## src/rtl/mem_wb_stage_pkg.sv

```systemverilog
// Shared encodings and widths for the MEM/WB stage and its watchdog.
package mem_wb_stage_pkg;

  localparam int unsigned XLEN          = 32;
  localparam int unsigned REG_AW        = 5;
  localparam int unsigned WD_W          = 8;
  localparam int unsigned TIMEOUT_LIMIT = 255;

  typedef enum logic [1:0] {
    COND_FLUSH = 2'd0,
    COND_LOAD  = 2'd1,
    COND_HOLD  = 2'd2
  } cond_e;

  typedef enum logic [1:0] {
    MTR_ALU = 2'd0,
    MTR_MEM = 2'd1,
    MTR_PC  = 2'd2
  } memtoreg_e;

  typedef enum logic {
    ST_IDLE = 1'b0,
    ST_WAIT = 1'b1
  } state_e;

  // MEM/WB pipeline register payload
  typedef struct packed {
    logic [1:0]        memtoreg;
    logic              regwrite;
    logic [XLEN-1:0]   alu;
    logic [XLEN-1:0]   memdata;
    logic [REG_AW-1:0] rd;
    logic [XLEN-1:0]   pc;
  } mem_wb_t;

endpackage

```

## src/rtl/mem_wb_stage_watchdog.sv

```systemverilog
// Wait-state cycle counter; expired_c flags the cycle that completes TIMEOUT_LIMIT WAIT cycles.
module mem_watchdog
  import mem_wb_stage_pkg::*;
(
  input  logic clk,
  input  logic reset,
  input  logic start,
  input  logic active,
  output logic expired_c
);

  logic [WD_W-1:0] cnt_q;

  // cnt_q + 1 is the number of WAIT cycles including the current one
  assign expired_c = active && (WD_W'(cnt_q + WD_W'(1)) == WD_W'(TIMEOUT_LIMIT));

  always_ff @(posedge clk or negedge reset) begin
    if (!reset) begin
      cnt_q <= '0;
    end else if (start) begin
      cnt_q <= '0;
    end else if (active && !expired_c) begin
      cnt_q <= cnt_q + WD_W'(1);
    end
  end

endmodule

```

## src/rtl/mem_wb_stage.sv

```systemverilog
// MEM/WB pipeline stage: data-memory access FSM plus MEM/WB output register.
// Optional wait-state timeout enabled by defining MEM_TIMEOUT_EN.
module mem_wb_stage
  import mem_wb_stage_pkg::*;
(
  input  logic              clk,
  input  logic              reset,
  input  logic [1:0]        condition,
  input  logic [1:0]        memtoreg,
  input  logic              memwrite,
  input  logic              memread,
  input  logic              regwrite,
  input  logic [XLEN-1:0]   ALUresult,
  input  logic [XLEN-1:0]   Readdata2,
  input  logic [REG_AW-1:0] Regwriteaddress,
  input  logic [XLEN-1:0]   PCin,
  output logic              dmem_req,
  output logic              dmem_we,
  output logic [XLEN-1:0]   dmem_addr,
  output logic [XLEN-1:0]   dmem_wdata,
  input  logic              dmem_ready,
  input  logic [XLEN-1:0]   dmem_rdata,
  output logic              mem_stall,
  output logic              mem_error,
  output logic [1:0]        memtoregout,
  output logic              regwriteout,
  output logic [XLEN-1:0]   ALUresultout,
  output logic [XLEN-1:0]   Memdataout,
  output logic [REG_AW-1:0] Regwriteaddressout,
  output logic [XLEN-1:0]   PCout
);

  state_e          state_q, state_d;
  logic [XLEN-1:0] addr_q, wdata_q;
  logic            we_q;
  logic            flush_q;
  mem_wb_t         wb_q, wb_d, load_c;

  logic access, aligned, pending, misaligned, in_wait, enter_wait, stall_raw, timeout_c;

  assign access     = memread | memwrite;
  assign aligned    = (ALUresult[1:0] == 2'b00);
  assign in_wait    = (state_q == ST_WAIT);
  assign pending    = !in_wait && access && aligned;
  assign misaligned = !in_wait && access && !aligned;
  assign enter_wait = pending && !dmem_ready;
  assign stall_raw  = (pending || in_wait) && !dmem_ready;

`ifdef MEM_TIMEOUT_EN
  mem_watchdog u_watchdog (
    .clk       (clk),
    .reset     (reset),
    .start     (enter_wait),
    .active    (in_wait),
    .expired_c (timeout_c)
  );
`else
  assign timeout_c = 1'b0;
`endif

  // Stall is forced low while reset is asserted, even with a pending request on the inputs
  assign mem_stall = reset && stall_raw && !timeout_c;

  // Bus drive: live inputs on the first cycle, latched copy while waiting
  always_comb begin
    dmem_req   = 1'b0;
    dmem_we    = 1'b0;
    dmem_addr  = '0;
    dmem_wdata = '0;
    if (reset) begin
      if (in_wait) begin
        dmem_req   = 1'b1;
        dmem_we    = we_q;
        dmem_addr  = addr_q;
        dmem_wdata = wdata_q;
      end else if (pending) begin
        dmem_req   = 1'b1;
        dmem_we    = memwrite;
        dmem_addr  = ALUresult;
        dmem_wdata = Readdata2;
      end
    end
  end

  always_comb begin
    state_d = state_q;
    case (state_q)
      ST_IDLE: if (enter_wait) state_d = ST_WAIT;
      ST_WAIT: if (dmem_ready || timeout_c) state_d = ST_IDLE;
      default: state_d = ST_IDLE;
    endcase
  end

  // Output register next value; a flush seen during WAIT turns the completion into a bubble
  always_comb begin
    load_c.memtoreg = memtoreg;
    load_c.regwrite = regwrite;
    load_c.alu      = ALUresult;
    load_c.memdata  = memread ? dmem_rdata : '0;
    load_c.rd       = Regwriteaddress;
    load_c.pc       = PCin;
    wb_d            = wb_q;
    if (stall_raw || (in_wait && flush_q)) begin
      wb_d = '0;
    end else begin
      case (condition)
        COND_LOAD:  wb_d = misaligned ? '0 : load_c;
        COND_FLUSH: wb_d = '0;
        default:    wb_d = wb_q;
      endcase
    end
  end

  always_ff @(posedge clk or negedge reset) begin
    if (!reset) begin
      state_q   <= ST_IDLE;
      addr_q    <= '0;
      wdata_q   <= '0;
      we_q      <= 1'b0;
      flush_q   <= 1'b0;
      wb_q      <= '0;
      mem_error <= 1'b0;
    end else begin
      state_q <= state_d;
      wb_q    <= wb_d;
      if (enter_wait) begin
        addr_q  <= ALUresult;
        wdata_q <= Readdata2;
        we_q    <= memwrite;
      end
      if (state_d == ST_IDLE) begin
        flush_q <= 1'b0;
      end else if (condition == COND_FLUSH) begin
        flush_q <= 1'b1;
      end
      if (misaligned || timeout_c) begin
        mem_error <= 1'b1;
      end
    end
  end

  assign memtoregout        = wb_q.memtoreg;
  assign regwriteout        = wb_q.regwrite;
  assign ALUresultout       = wb_q.alu;
  assign Memdataout         = wb_q.memdata;
  assign Regwriteaddressout = wb_q.rd;
  assign PCout              = wb_q.pc;

endmodule

```

## config.mk

```make
export PLATFORM = asap7
export DESIGN_NAME = mem_wb_stage
export DESIGN_NICKNAME = d
export VERILOG_FILES = /design/src/rtl/mem_wb_stage_pkg.sv /design/src/rtl/mem_wb_stage_watchdog.sv /design/src/rtl/mem_wb_stage.sv
export SDC_FILE = /design/constraint.sdc
export NUM_CORES = 1
export LEC_CHECK = 0
export BUFFER_PORTS_ARGS = -buffer_cell BUFx3_ASAP7_75t_R
export CORE_ASPECT_RATIO = 0.8
export CORE_MARGIN = 0.5
export CORE_UTILIZATION = 46
export CORNER = BC
export DETAILED_ROUTE_END_ITERATION = 6
export PLACE_DENSITY = 0.72
export SETUP_SLACK_MARGIN = 50.0
export SYNTH_ARGS = -nofsm -noshare
export SYNTH_HDL_FRONTEND = slang
export SYNTH_SLANG_ARGS = --single-unit
```

## constraint.sdc

```tcl
# times in ps, capacitances in fF
create_clock -name clk -period 440 [get_ports clk]
set_input_delay 22 -clock clk [delete_from_list [all_inputs] [get_ports clk]]
set_output_delay 22 -clock clk [all_outputs]
set_load 1 [all_outputs]
```

## asap7_excerpts/config.mk

```make
# Excerpt of asap7/config.mk
# The design's config.mk overrides what is set with ?=.
export DONT_USE_CELLS          = *x1p*_ASAP7* *xp*_ASAP7*
export DONT_USE_CELLS          += SDF* ICG*
export IO_PLACER_H             ?= M4
export IO_PLACER_V             ?= M5
export MIN_ROUTING_LAYER       ?= M2
export MIN_CLK_ROUTING_LAYER   ?= M4
export MAX_ROUTING_LAYER       ?= M7
```

## asap7_excerpts/tech.lef

```lef
# Excerpt of asap7/lef/asap7_tech_1x_201209.lef
LAYER M1
  TYPE ROUTING ;
  DIRECTION VERTICAL ;
  PITCH 0.036 ;
  WIDTH 0.018 ;
END M1
LAYER M2
  TYPE ROUTING ;
  DIRECTION HORIZONTAL ;
  WIDTH 0.018 ;
  PITCH 0.045 0.036 ;
END M2
LAYER M3
  TYPE ROUTING ;
  DIRECTION VERTICAL ;
  PITCH 0.036 ;
  WIDTH 0.018 ;
END M3
LAYER M4
  TYPE ROUTING ;
  DIRECTION HORIZONTAL ;
  PITCH 0.048 ;
  WIDTH 0.024 ;
END M4
LAYER M5
  TYPE ROUTING ;
  DIRECTION VERTICAL ;
  PITCH 0.048 ;
  WIDTH 0.024 ;
END M5
LAYER M6
  TYPE ROUTING ;
  DIRECTION HORIZONTAL ;
  PITCH 0.064 ;
  WIDTH 0.032 ;
END M6
LAYER M7
  TYPE ROUTING ;
  DIRECTION VERTICAL ;
  PITCH 0.064 ;
  WIDTH 0.032 ;
  TYPE ROUTING ;
  DIRECTION VERTICAL ;
END M7
# Excerpt of asap7/lef/asap7sc7p5t_28_R_1x_220121a.lef
SITE asap7sc7p5t
  CLASS CORE ;
  SIZE 0.054 BY 0.270 ;
END asap7sc7p5t
```

## asap7_excerpts/setRC.tcl

```tcl
# Excerpt of asap7/setRC.tcl
# Resistance in kohm and capacitance in fF, per um of wire. Final timing uses extracted values instead.
set_layer_rc -layer M2 -resistance 4.62311E-02 -capacitance 1.84542E-01
set_layer_rc -layer M3 -resistance 3.63251E-02 -capacitance 1.53955E-01
set_layer_rc -layer M4 -resistance 2.03083E-02 -capacitance 1.89434E-01
set_layer_rc -layer M5 -resistance 1.93005E-02 -capacitance 1.71593E-01
set_layer_rc -layer M6 -resistance 1.18619E-02 -capacitance 1.76146E-01
set_layer_rc -layer M7 -resistance 1.25311E-02 -capacitance 1.47030E-01
set_wire_rc -signal -resistance 3.23151E-02 -capacitance 1.73323E-01
set_wire_rc -clock -resistance 5.13971E-02 -capacitance 1.44549E-01
```

## asap7_excerpts/cells.lib

```liberty
/* An excerpt, not the whole library; the values are those that the flow read. Cells: for some kinds
   of gate, the type with the most total area after synthesis of run 1. It also covers part of the
   worst setup path after layout of run 1. Delay tables are given for some arcs of that path.
   Further tables are examples, with their first few index points only. All files have the units and
   conditions of the first. Everything else is left out. */
/* asap7/lib/NLDM/asap7sc7p5t_AO_RVT_FF_nldm_211120.lib.gz */
library (asap7sc7p5t_AO_RVT_FF_nldm_211120) {
  delay_model : table_lookup;
  capacitive_load_unit (1,ff);
  leakage_power_unit : "1pW";
  time_unit : "1ps";
  voltage_unit : "1V";
  nom_temperature : 0;
  nom_voltage : 0.77;
  operating_conditions (PVT_0P77V_0C) {
    process : 1;
    temperature : 0;
    voltage : 0.77;
  }
  power_lut_template (power_template_7x7_x1) {
    variable_1 : input_transition_time;
    variable_2 : total_output_net_capacitance;
  }
  cell (AOI221x1_ASAP7_75t_R) {
    area : 0.20412;
    leakage_power () {
      value : 61.2019;
    }
    pin (Y) {
      direction : output;
      function : "(!A1 * !B1 * !C) + (!A1 * !B2 * !C) + (!A2 * !B1 * !C) + (!A2 * !B2 * !C)";
      internal_power () {
        related_pin : "C";
        when : "(!A1 * !A2 * !B1 * !B2)";
        rise_power (power_template_7x7_x1) {
          index_1 ("5, 10");
          index_2 ("0.72, 1.44, 2.88");
          values ( \
            "0.271963, 0.275277, 0.278144", \
            "0.265318, 0.268745, 0.270345" \
          );
        }
      }
    }
    pin (A1) {
      direction : input;
      capacitance : 0.975663;
    }
    pin (A2) {
      direction : input;
      capacitance : 0.929709;
    }
    pin (B1) {
      direction : input;
      capacitance : 0.978058;
    }
    pin (B2) {
      direction : input;
      capacitance : 0.937198;
    }
    pin (C) {
      direction : input;
      capacitance : 0.953341;
    }
  }
}
/* asap7/lib/NLDM/asap7sc7p5t_INVBUF_RVT_FF_nldm_220122.lib.gz */
library (asap7sc7p5t_INVBUF_RVT_FF_nldm_211120) {
  lu_table_template (delay_template_7x7_x1) {
    variable_1 : input_net_transition;
    variable_2 : total_output_net_capacitance;
  }
  cell (INVx1_ASAP7_75t_R) {
    area : 0.04374;
    pin (Y) {
      direction : output;
      function : "!A";
      timing () {
        related_pin : "A";
        timing_sense : negative_unate;
        timing_type : combinational;
        cell_rise (delay_template_7x7_x1) {
          index_1 ("5, 10, 20, 40, 80, 160, 320");
          index_2 ("0.72, 1.44, 2.88, 5.76, 11.52, 23.04, 46.08");
          values ( \
            "5.14806, 7.10554, 10.9386, 18.4988, 33.611, 63.8098, 124.057", \
            "6.61307, 8.77241, 12.5882, 20.1878, 35.2695, 65.3812, 125.717", \
            "8.68634, 11.5546, 16.0743, 23.6779, 38.7117, 68.7532, 129.057", \
            "11.5826, 15.3862, 21.4407, 30.6086, 45.8807, 76.0423, 136.01", \
            "15.5679, 20.7902, 28.861, 41.2033, 59.6935, 89.9615, 149.886", \
            "21.3729, 28.3053, 39.0587, 55.8996, 80.5968, 117.616, 178.899", \
            "30.1036, 39.2435, 53.6985, 75.924, 109.691, 159.007, 233.942" \
          );
        }
      }
    }
    pin (A) {
      direction : input;
      capacitance : 0.683716;
    }
  }
}
/* asap7/lib/NLDM/asap7sc7p5t_SIMPLE_RVT_FF_nldm_211120.lib.gz */
library (asap7sc7p5t_SIMPLE_RVT_FF_nldm_250407) {
  cell (NAND2x1_ASAP7_75t_R) {
    area : 0.08748;
    cell_leakage_power : 73.0228;
    leakage_power () {
      value : 73.0228;
    }
    pin (Y) {
      direction : output;
      function : "(!A) + (!B)";
    }
    pin (A) {
      direction : input;
      capacitance : 1.07898;
    }
    pin (B) {
      direction : input;
      capacitance : 1.08055;
    }
  }
  cell (OR4x1_ASAP7_75t_R) {
    area : 0.10206;
    cell_leakage_power : 68.2901;
    leakage_power () {
      value : 68.2901;
    }
    pin (Y) {
      direction : output;
      function : "(A) + (B) + (C) + (D)";
    }
    pin (A) {
      direction : input;
      capacitance : 0.65693;
    }
    pin (B) {
      direction : input;
      capacitance : 0.613645;
    }
    pin (C) {
      direction : input;
      capacitance : 0.612334;
    }
    pin (D) {
      direction : input;
      capacitance : 0.630443;
    }
  }
}
/* asap7/lib/NLDM/asap7sc7p5t_SEQ_RVT_FF_nldm_220123.lib */
library (asap7sc7p5t_SEQ_RVT_FF_nldm_220123) {
  lu_table_template (delay_template_7x7) {
    variable_1 : input_net_transition;
    variable_2 : total_output_net_capacitance;
  }
  power_lut_template (passive_power_template_7x1) {
    variable_1 : input_transition_time;
  }
  cell (DFFASRHQNx1_ASAP7_75t_R) {
    area : 0.37908;
    leakage_power () {
      value : 190.671;
    }
    pin (QN) {
      direction : output;
      function : "IQN";
      timing () {
        related_pin : "CLK";
        timing_sense : non_unate;
        timing_type : rising_edge;
        cell_fall (delay_template_7x7) {
          index_1 ("5, 10, 20, 40, 80, 160, 320");
          index_2 ("0.72, 1.44, 2.88, 5.76, 11.52, 23.04, 46.08");
          values ( \
            "36.5224, 40.4407, 46.7566, 56.3899, 71.9257, 99.6584, 153.253", \
            "38.0546, 41.9779, 48.2945, 57.9249, 73.4601, 101.169, 154.744", \
            "40.8568, 44.7739, 51.0991, 60.73, 76.2625, 103.966, 157.508", \
            "45.0069, 48.9207, 55.2367, 64.8754, 80.4174, 108.155, 161.747", \
            "50.5199, 54.4289, 60.7485, 70.3828, 85.9414, 113.695, 167.257", \
            "57.7569, 61.6462, 67.9493, 77.5765, 93.1119, 120.851, 174.49", \
            "66.8251, 70.6945, 76.9778, 86.5942, 102.135, 129.85, 183.41" \
          );
        }
      }
    }
    pin (CLK) {
      direction : input;
      capacitance : 0.503152;
      internal_power () {
        when : "(!D * !RESETN * !SETN * !QN)";
        rise_power (passive_power_template_7x1) {
          index_1 ("5, 10, 20");
          values ( \
            "0.3345, 0.32966, 0.324972" \
          );
        }
      }
    }
    pin (D) {
      direction : input;
      capacitance : 0.623429;
    }
    pin (RESETN) {
      direction : input;
      capacitance : 0.802909;
    }
    pin (SETN) {
      direction : input;
      capacitance : 1.16446;
    }
    ff (IQN,IQNN) {
      clear : "!SETN";
      clocked_on : "CLK";
      next_state : "!D";
      preset : "!RESETN";
    }
  }
}
```

== Word level (Yosys, flattened, before mapping) ==
Cells that the tools add are included.
Storage, ports and cells
  register bits: 172
  input port bits: 143
  word-level logic and storage cells: 52
Cells by class
  equality and inequality tests: 2
  multiplexer cells: 21
  bitwise gates (word level): 2
  reductions and logical operators: 15
Operator list (count)
  $mux W32: 7
  $mux W104: 2
  $pmux W104 S2: 1
  $mux W1: 10
  $logic_and A1 B1 Y1: 7
  $logic_not A2 Y1: 2
  $logic_not A1 Y1: 3
  $reduce_bool A3 Y1: 1
  $eq A2 B1 Y1 const B: 1
  $logic_or A1 B1 Y1: 2
  $ne A2 B1 Y1 const B: 1
  $pmux W1 S2: 1
  $not A1 Y1: 1
  $or A1 B1 Y1: 1

== Depth between registers and ports, before layout ==
Gate-level depths: netlist of run 1.
  word-level depth: 7
  depth in mapped cells: 6
  depth with buffers taken out: 3

== Worst setup path before layout of run 1 ==
OpenSTA, ideal clock, no wires.
  path kind: reg2out
  start point: reg state_q (netlist: in_wait)
  end point: out dmem_wdata[22]
  data arrival time: 156.0 ps
  required time: 418.0 ps
  slack: 262.0 ps
  cell stages (with the launch flop): 7
  path buffers: 3
  cell sequence: DFFASRHQNx1 > BUFx2 > OAI21x1 > BUFx3 > NOR3x2 > BUFx2 > AO32x1
On the way
  word-level cells in the longest chain between the ends: 6
Ends and longest elaborated chain
  start: declaration: line mem_wb_stage.sv:33  | state_e state_q, state_d;
  start signal: assignment: line mem_wb_stage.sv:124  | state_q <= state_d;
  $logic_not A1 Y1: line mem_wb_stage.sv:44  | assign pending = !in_wait && access && aligned;
  $logic_and A1 B1 Y1 (2 in series): line mem_wb_stage.sv:44
  $mux W32: line mem_wb_stage.sv:76  | end else if (pending) begin
  $mux W32 (*): line mem_wb_stage.sv:71  | if (in_wait) begin
  $mux W32 (*): line mem_wb_stage.sv:70  | if (reset) begin
  end: declaration: line mem_wb_stage.sv:20  | output logic [XLEN-1:0] dmem_wdata,
Every way passes the cells marked *; elsewhere a longest branch is shown, timed or not.

== Final worst setup path of run 1 ==
  start point: reg state_q (netlist: in_wait)
  end point: out dmem_addr[25]
On the way
  word-level cells in the longest chain between the ends: 6
Ends and longest elaborated chain
  $logic_not A1 Y1: line mem_wb_stage.sv:44
  $logic_and A1 B1 Y1 (2 in series): line mem_wb_stage.sv:44
  $mux W32: line mem_wb_stage.sv:76
  $mux W32 (*): line mem_wb_stage.sv:71
  $mux W32 (*): line mem_wb_stage.sv:70
  end: declaration: line mem_wb_stage.sv:19  | output logic [XLEN-1:0] dmem_addr,
Marks and branches as above.

== The excerpt's cells in the synthesized netlist of run 1 ==
Cells by type
  DFFASRHQNx1: count 172, area 65.202 um2
  AOI221x1: count 104, area 21.228 um2
  OR4x1: count 167, area 17.044 um2
  NAND2x1: count 136, area 11.897 um2
  INVx1: count 246, area 10.760 um2
  types not in the excerpt (15): count 279, area 26.244 um2
  total: count 1104, area 152.376 um2

== Cell delays on the worst setup path of the routed design of run 1 ==
Extracted parasitics: loads include the wires, and delays are computed at the effective capacitance, not at the whole load.
Launch
  path kind: reg2out
  launch clock arrival: 62.2 ps
Arc by arc
  DFFASRHQNx1: timing arc CLK to QN, transitions rise to fall, input wire delay 0.0 ps, slew at the input 12.7 ps, fanout 6, load 7.75 fF, arc delay 63.6 ps, arrival at the output 125.8 ps
  INVx1: timing arc A to Y, transitions fall to rise, input wire delay 1.1 ps, slew at the input 52.4 ps, fanout 25, load 18.39 fF, arc delay 64.9 ps, arrival at the output 191.8 ps
  BUFx3: timing arc A to Y, transitions rise to rise, input wire delay 2.5 ps, slew at the input 122.7 ps, fanout 42, load 31.14 fF, arc delay 44.2 ps, arrival at the output 238.5 ps
  AO32x1: timing arc A1 to Y, transitions rise to rise, input wire delay 22.1 ps, slew at the input 98.1 ps, fanout 1, load 1.50 fF, arc delay 33.3 ps, arrival at the output 294.0 ps
  BUFx3: timing arc A to Y, transitions rise to rise, input wire delay 0.2 ps, slew at the input 17.0 ps, fanout 1, load 1.14 fF, arc delay 14.6 ps, arrival at the output 308.8 ps
End of the path
  data arrival time: 309.0 ps
  required time: 418.0 ps
  slack: 109.0 ps

==> flow_metrics.py, run 1 <==
metrics = {
    "drt": {
        "wl_m3_um": 2020,
        "wirelength_um": 4050,
        "ant_nets": 0,
        "wire_per_inst_um": 2.15,
        "m2_length_um": 1370,
        "dr.pass1.iters": 4,
        "vias_per_cell": 7.29,
        "dr_wl_m4_um": 524,
        "num_vias": 13700,
        "initialDrtViolationCount": 332,
        "drc_errors": 0,
    },
    "clock_network": {
        "cts_sinks": 172,
        "htree_levels": 4,
        "clk_path_buf_depth": 2,
        "clk_latency_ps": 62,
        "cts_tree": "built",
        "cts_setup_buffers": 0,
        "clk_pin_slew_worst_paths_ps": 13,
        "ctsResizeCount": 0,
        "cts_buffers": 17,
        "root_buffer": "BUFx4",
    },
    "global_routing": {
        "grt_max_degree": 126,
        "grt_pass1_wl_um": 6470,
        "overflow": 0,
        "grt_pass1_vias": 13000,
        "grt_usage_pct": 13.3,
    },
    "floorplan": {
        "die_h_um": 17.3,
        "die_x_um": 21.3,
        "dieArea_um2": 369,
        "rows": 60,
        "core_region_area_um2": 329,
        "start_util_pct": 46.3,
        "ios": 315,
    },
    "yosys": {
        "netlist_area_um2": 152,
        "synth-simple-area-share_pct": 20.1,
        "synth_top_area_share_pct": 42.8,
        "synth.avg_cell_area_um2": 0.138,
        "synth_fa_ha_area_share_pct": 0,
        "ys_types": 20,
        "synth_comb_area_leader": "compound AO/OA/AOI/OAI gates",
        "ys_ff_latch": 172,
        "seq_area_frac_synth_pct": 42.8,
        "synth_xor_area_share_pct": 0,
        "synth_compound_area_share_pct": 23.4,
        "synth_area_leader_cell": "DFFASRHQNx1",
        "synth_area_leaders": "DFFASRHQNx1 (43%), AOI221x1 (14%), OR4x1 (11%)",
        "synth_cells": 1104,
        "synth_warnings": 1,
    },
    "setup_path": {
        "cp.arrival_ps": 309,
        "path_cells": "INVx1 > BUFx3 > AO32x1 > BUFx3",
        "r2r-start": "in_wait",
        "cp-end-kind": "primary output",
        "slowest_delay_ps": 65,
        "rrSetupSlack_ps": 187,
        "worst_path_most_repeated_cell": "BUFx3",
        "rr_worst_depth": 4,
        "path_max_fanout": 42,
        "rr_endpoint": "PCout[23]",
        "crit_type": "reg -> out",
        "cp-start-kind": "flop",
        "crit_required_ps": 418,
        "slowest_stage": "INVx1",
    },
    "place": {
        "dp_slack_ps": 180,
        "port-buffer-count": 314,
        "place_area_um2": 183,
        "hpwl_um": 2470,
        "place_congestion": 0.554,
        "placed_cells": 1600,
    },
    "sta": {
        "max_freq_ghz": 3.02,
        "final-setup-viol-count": 0,
        "min_period_over_period_pct": 75.2,
        "hold_viol": 0,
        "fin_worst_skew_ps": 3.02,
        "period_needed_ps": 331,
        "setup_slack_ps": 109,
        "fin_setup_tns_ps": 0,
        "worstMarginPinSlew_ps": 289,
        "grt_setup_unrepaired": "no",
        "drv_slew": 0,
        "relSlewSlack_pct": 9.73,
    },
    "job": {
        "max-cap-violations": 0,
    },
    "min_path": {
        "holdCritPathClass": "in -> reg",
        "hold_start": "ALUresult[6]",
        "holdPathEnd": "ALUresultout[6]",
        "hold_depth": 5,
    },
    "cells_and_area": {
        "antenna_cells": 0,
        "nets": 1893,
        "final_area_um2": 207,
        "utilization_pct": 62.9,
        "areaGrowthSynthToFinish_pct": 35.8,
        "final_cells": 1882,
        "drive_gt1_share_pct": 39.4,
    },
    "power_and_ir_drop": {
        "power_density_nw_per_um2": 7430,
        "peakVddDrop_mv": 3.49,
        "p_leak_nw": 103,
    },
    "status": {
        "outcome": "complete, no violations",
    },
}
cells by family after synthesis:
logic type / Yosys count
buffers and inverters: 377
DFF: 172
AOI/OAI and AO/OA: 235
and+or+nand+nor: 319
other: 1
layout make-up:
| class | instances | area (µm²) |
|---|---|---|
| multi-input combinational | 554 | 66.5 |
| tap | 120 | 3.50 |
| inverter | 246 | 10.8 |
| clock inverter | 10 | 0.919 |
| sequential | 172 | 65.2 |
| timing repair buffer | 587 | 48.2 |
| fill | 1690 | 122 |
| tie | 172 | 7.52 |
| clock buffer | 21 | 4.24 |
where the power goes:
part	switching [W]	leakage, nW	total (W)	internal (W)
sequential	0.0000216	18.9	0.000548	0.000526
clock	0.000242	4.75	0.000527	0.000285
combinational	0.000245	79.3	0.000463	0.000218
total	0.000508	103	0.00154	0.00103
metrics by stage:
| stage | power (W) | hold slack [ps] |
|---|---|---|
| finish | 0.00154 | 1.97 |
| CTS | 0.00154 | 0.170 |
| global route | 0.00158 | 0.00657 |
| detailed placement | 0.000965 | 26.4 |
| floorplan | 0.000840 | 5.10 |
| global placement | 0.000963 | 26.4 |
worst max-delay path: cells and delay by family (launching register included):
kind	cells	cell delay [ps]
AO/OA/AOI/OAI	1	33
buffers and inverters	3	124
flip-flops	1	64
layer usage:
metal  global-route usage [%]  vias up  share of wire (%)
M2                       31.5     7300                 34
M6                          0        0                  0
M5                       2.70        0                3.2
M3                       27.0     1230                 50
M4                       4.10      226                 13
M1                          -     4972                  -
M7                          0        -                  0
how the worst max path moves through the flow:
stage,end,slack (ps),start,depth (start not counted)
floorplan,dmem_wdata[22],262,in_wait,6
global placement,PCout[19],180,memread,5
detailed placement,Regwriteaddressout[3],180,memread,5
CTS,dmem_addr[25],119,in_wait,4
global route,dmem_addr[25],102,in_wait,4
finish,dmem_addr[25],109,in_wait,4
synthesized netlist by cell type:
cell type    number
AND3x1            3
NOR2x1            4
TIEHIx1           1
BUFx4f            1
BUFx6f            6
OR4x1           167
OR2x2             3
AND2x2            4
DFFASRHQNx1     172
NOR3x1            1
AOI221x1        104
INVx1           246
OA21x2           64
AO32x1           63
NAND2x1         136
OAI21x1           3
BUFx2           122
NOR3x2            1
BUFx3             2
OA221x2           1
sequential cells by signal, summed over array words and instances, names as in the netlist:
signal / cells
ALUresultout: 32
Memdataout: 32
PCout: 32
Regwriteaddressout: 5
addr_q: 32
flush_q: 1
in_wait: 1
mem_error: 1
memtoregout: 2
regwriteout: 1
wdata_q: 32
we_q: 1
cell usage in the layout (no fill, tap or decap), types with 4 or more instances in the layout:
| cell type | instances |
|---|---|
| OA21x2 | 64 |
| INVx1 | 244 |
| OR4x1 | 167 |
| AOI221x1 | 104 |
| BUFx6f | 9 |
| BUFx3 | 325 |
| TIEHIx1 | 172 |
| AO32x1 | 63 |
| BUFx2 | 251 |
| INVx5 | 6 |
| INVx3 | 4 |
| BUFx10 | 16 |
| NAND2x1 | 136 |
| DFFASRHQNx1 | 172 |
| AND2x2 | 4 |
repair_timing:
item,CTS,global route
endpoints found under the hold margin,169,4
endpoints found under the setup margin,0,0
hold buffers,247,4
(Power assumes the default switching activity.)
==> run 2: changes to the inputs <==
Settings changed: ABC_AREA set to 1, PLACE_DENSITY 0.72 to 0.75.
Clock period 440 ps to 280 ps, I/O delays scaled along.
==> run 2 against run 1 <==
Die area shrank 3.0%; critical endpoint is now dmem_addr[17]; core utilization grew 7.9 points; sequential power grew 84%; largest cell class is now non-clock buffers.
==> flow_metrics.py, run 2 <==
metrics = {
    "place": {
        "place_congestion": 0.572,
        "hpwl_um": 2380,
        "port-buffer-count": 314,
    },
    "global_routing": {
        "busiest_layer": "M2",
        "grt_pass1_vias": 12500,
        "overflow": 0,
        "m2_usage_pct": 29.4,
        "gr-usage-m4_pct": 4.07,
        "use_m3_pct": 26.6,
        "grt_pass1_wl_um": 5920,
        "grt_usage_pct": 12.8,
        "grt_max_degree": 73,
    },
    "cells_and_area": {
        "drive_gt1_share_pct": 45.8,
        "areaGrowthSynthToFinish_pct": 52.7,
        "layout_common_cells": "BUFx2 (501), BUFx3 (331), NAND2x1 (273)",
        "final_common_cell": "BUFx2",
        "antenna_cells": 0,
        "nets": 2296,
    },
    "setup_path": {
        "rrSetupSlack_ps": 55,
        "crit_type": "reg -> out",
        "slowest_stage": "DFFASRHQNx1",
        "rr_worst_depth": 9,
        "cp-end-kind": "primary output",
        "rr_endpoint": "wdata_q[18]",
        "path_cells": "OAI21x1 > OR2x2 > NOR2x2 > BUFx6f > AO21x1 > BUFx3",
        "slowest_delay_ps": 46,
        "critPathBufInv": 2,
        "r2r-start": "in_wait",
        "cp.arrival_ps": 219,
        "crit_family": "flip-flops",
        "cp-start-kind": "flop",
        "crit_required_ps": 266,
        "path_max_fanout": 31,
    },
    "sta": {
        "fin_setup_tns_ps": 0,
        "max_freq_ghz": 4.29,
        "min_period_over_period_pct": 83.3,
        "drv_slew": 0,
        "relSlewSlack_pct": 53.7,
        "fin_worst_skew_ps": 3.10,
        "timing.hold.ws_ps": 2.67,
        "worstMarginPinSlew_ps": 148,
        "grt_setup_unrepaired": "yes",
        "hold_viol": 0,
        "final-setup-viol-count": 0,
        "period_needed_ps": 233,
    },
    "drt": {
        "drc_errors": 0,
        "dr_wl_m4_um": 511,
        "wl_m3_um": 2010,
        "num_vias": 13800,
        "dr.pass1.iters": 4,
        "vias_per_cell": 6.05,
        "wire_per_inst_um": 1.74,
        "m2_length_um": 1320,
        "ant_nets": 0,
        "initialDrtViolationCount": 160,
        "wirelength_um": 3970,
    },
    "yosys": {
        "ys_async_sr_fraction_pct": 100,
        "ys_types": 18,
        "synthTopCellsByCount": "NAND2x1 (273), INVx1 (249), DFFASRHQNx1 (172), NOR2x1 (80), OA21x2 (72)",
        "netlist_area_um2": 148,
        "synth_area_leaders": "DFFASRHQNx1 (44%), NAND2x1 (16%), INVx1 (7.4%)",
        "synth_warnings": 1,
        "seq_area_frac_synth_pct": 44.2,
        "synth_area_leader_cell": "DFFASRHQNx1",
        "synth-main-ff-cell": "DFFASRHQNx1",
        "synth_top_area_share_pct": 44.2,
        "ys_ff_latch": 172,
        "synth_cells": 1194,
        "yosysMostFrequentCell": "NAND2x1",
        "synth.avg_cell_area_um2": 0.124,
    },
    "clock_network": {
        "cts_sinks": 172,
        "clk_path_buf_depth": 2,
        "root_buffer": "BUFx4",
        "cts_tree": "built",
        "htree_levels": 4,
        "cts_buffers": 17,
        "clk_pin_slew_worst_paths_ps": 13,
        "clk_latency_ps": 63,
    },
    "status": {
        "outcome": "complete, no violations",
    },
    "floorplan": {
        "core_region_area_um2": 318,
        "ios": 315,
        "rows": 59,
        "dieArea_um2": 358,
        "start_util_pct": 46.4,
        "die_x_um": 21.0,
        "die_h_um": 17.0,
    },
    "power_and_ir_drop": {
        "p_int_w": 0.00180,
        "peakVddDrop_mv": 5.71,
        "p_sw_w": 0.000930,
        "p_sw_share_pct": 34.0,
        "power_density_nw_per_um2": 12100,
        "pwr-share-clk_pct": 29.1,
        "pwr-share-seq_pct": 36.8,
        "combinationalPowerShare_pct": 34.1,
        "p_leak_nw": 127,
    },
    "min_path": {
        "holdCritPathClass": "in -> reg",
        "hold_depth": 6,
        "hold_start": "dmem_rdata[11]",
        "holdPathEnd": "Memdataout[11]",
    },
    "job": {
        "max-cap-violations": 0,
    },
}
## run 2: routing by layer
| metal | part of all wire [%] | vias up |
|---|---|---|
| M1 | - | 5314 |
| M2 | 33 | 7227 |
| M3 | 51 | 1064 |
| M4 | 13 | 198 |
| M5 | 3.2 | 2 |
| M6 | 0 | 0 |
| M7 | 0 | - |
## run 2: area by class of cell
type / instances / area [µm²]
clock inverter: 11 / 1.24
inverter: 249 / 10.9
multi-input combinational: 693 / 64.9
tap: 118 / 3.44
clock buffer: 20 / 3.89
timing repair buffer: 848 / 68.1
sequential: 172 / 65.2
fill: 1529 / 93.0
tie: 172 / 7.52
## run 2: cell families after synthesis
group,share of synthesized area [%]
AOI/OAI and AO/OA,16.9
buffers and inverters,11.9
DFF,44.2
other,0.0296
and+or+nand+nor,27.0
## run 2: worst max path at each step
stage,cells after the start,slack (ps),end,start
finish,6,47,dmem_addr[17],in_wait
floorplan,8,103,wdata_q[19],in_wait
global route,6,40,dmem_addr[23],in_wait
global placement,6,74,wdata_q[13],in_wait
CTS,6,48,dmem_addr[23],in_wait
detailed placement,6,67,dmem_addr[23],in_wait
## run 2: power groups by stage
stage	Clock (W)	Sequential (W)	Combinational (W)
finish	0.000796	0.00101	0.000931
global route	0.000830	0.00101	0.000972
CTS	0.000804	0.00100	0.000872
detailed placement	0	0.00102	0.000702
global placement	0	0.00102	0.000696
floorplan	0	0.00100	0.000460
## run 2: tightest hold or removal path, delay by kind of cell
family	cells	cell delay (ps)
buffers and inverters	3	33
and+or+nand+nor	2	22
AOI/OAI and AO/OA	1	7
## run 2: what timing repair did
item,4_1_cts,5_1_grt
setup endpoints to repair,65,63
setup buffers,4,1
cloned,3,1
hold endpoints to repair,190,54
hold buffers,358,143
gates resized for setup,17,3
pin swaps,11,6
## run 2: metrics by stage
step / worst slack, ps / cells / utilization, % / total power (W) / instance area [µm²]
CTS: 48.3 / 2138 / 67.4 / 0.00268 / 214
finish: 46.9 / 2283 / 70.8 / 0.00273 / 225
detailed placement: 67.0 / 1742 / 57.2 / 0.00172 / 182
global placement: 73.8 / 1742 / 57.2 / 0.00171 / 182
floorplan: 103 / 1365 / - / 0.00146 / 155
global route: 39.8 / 2283 / 70.8 / 0.00281 / 225
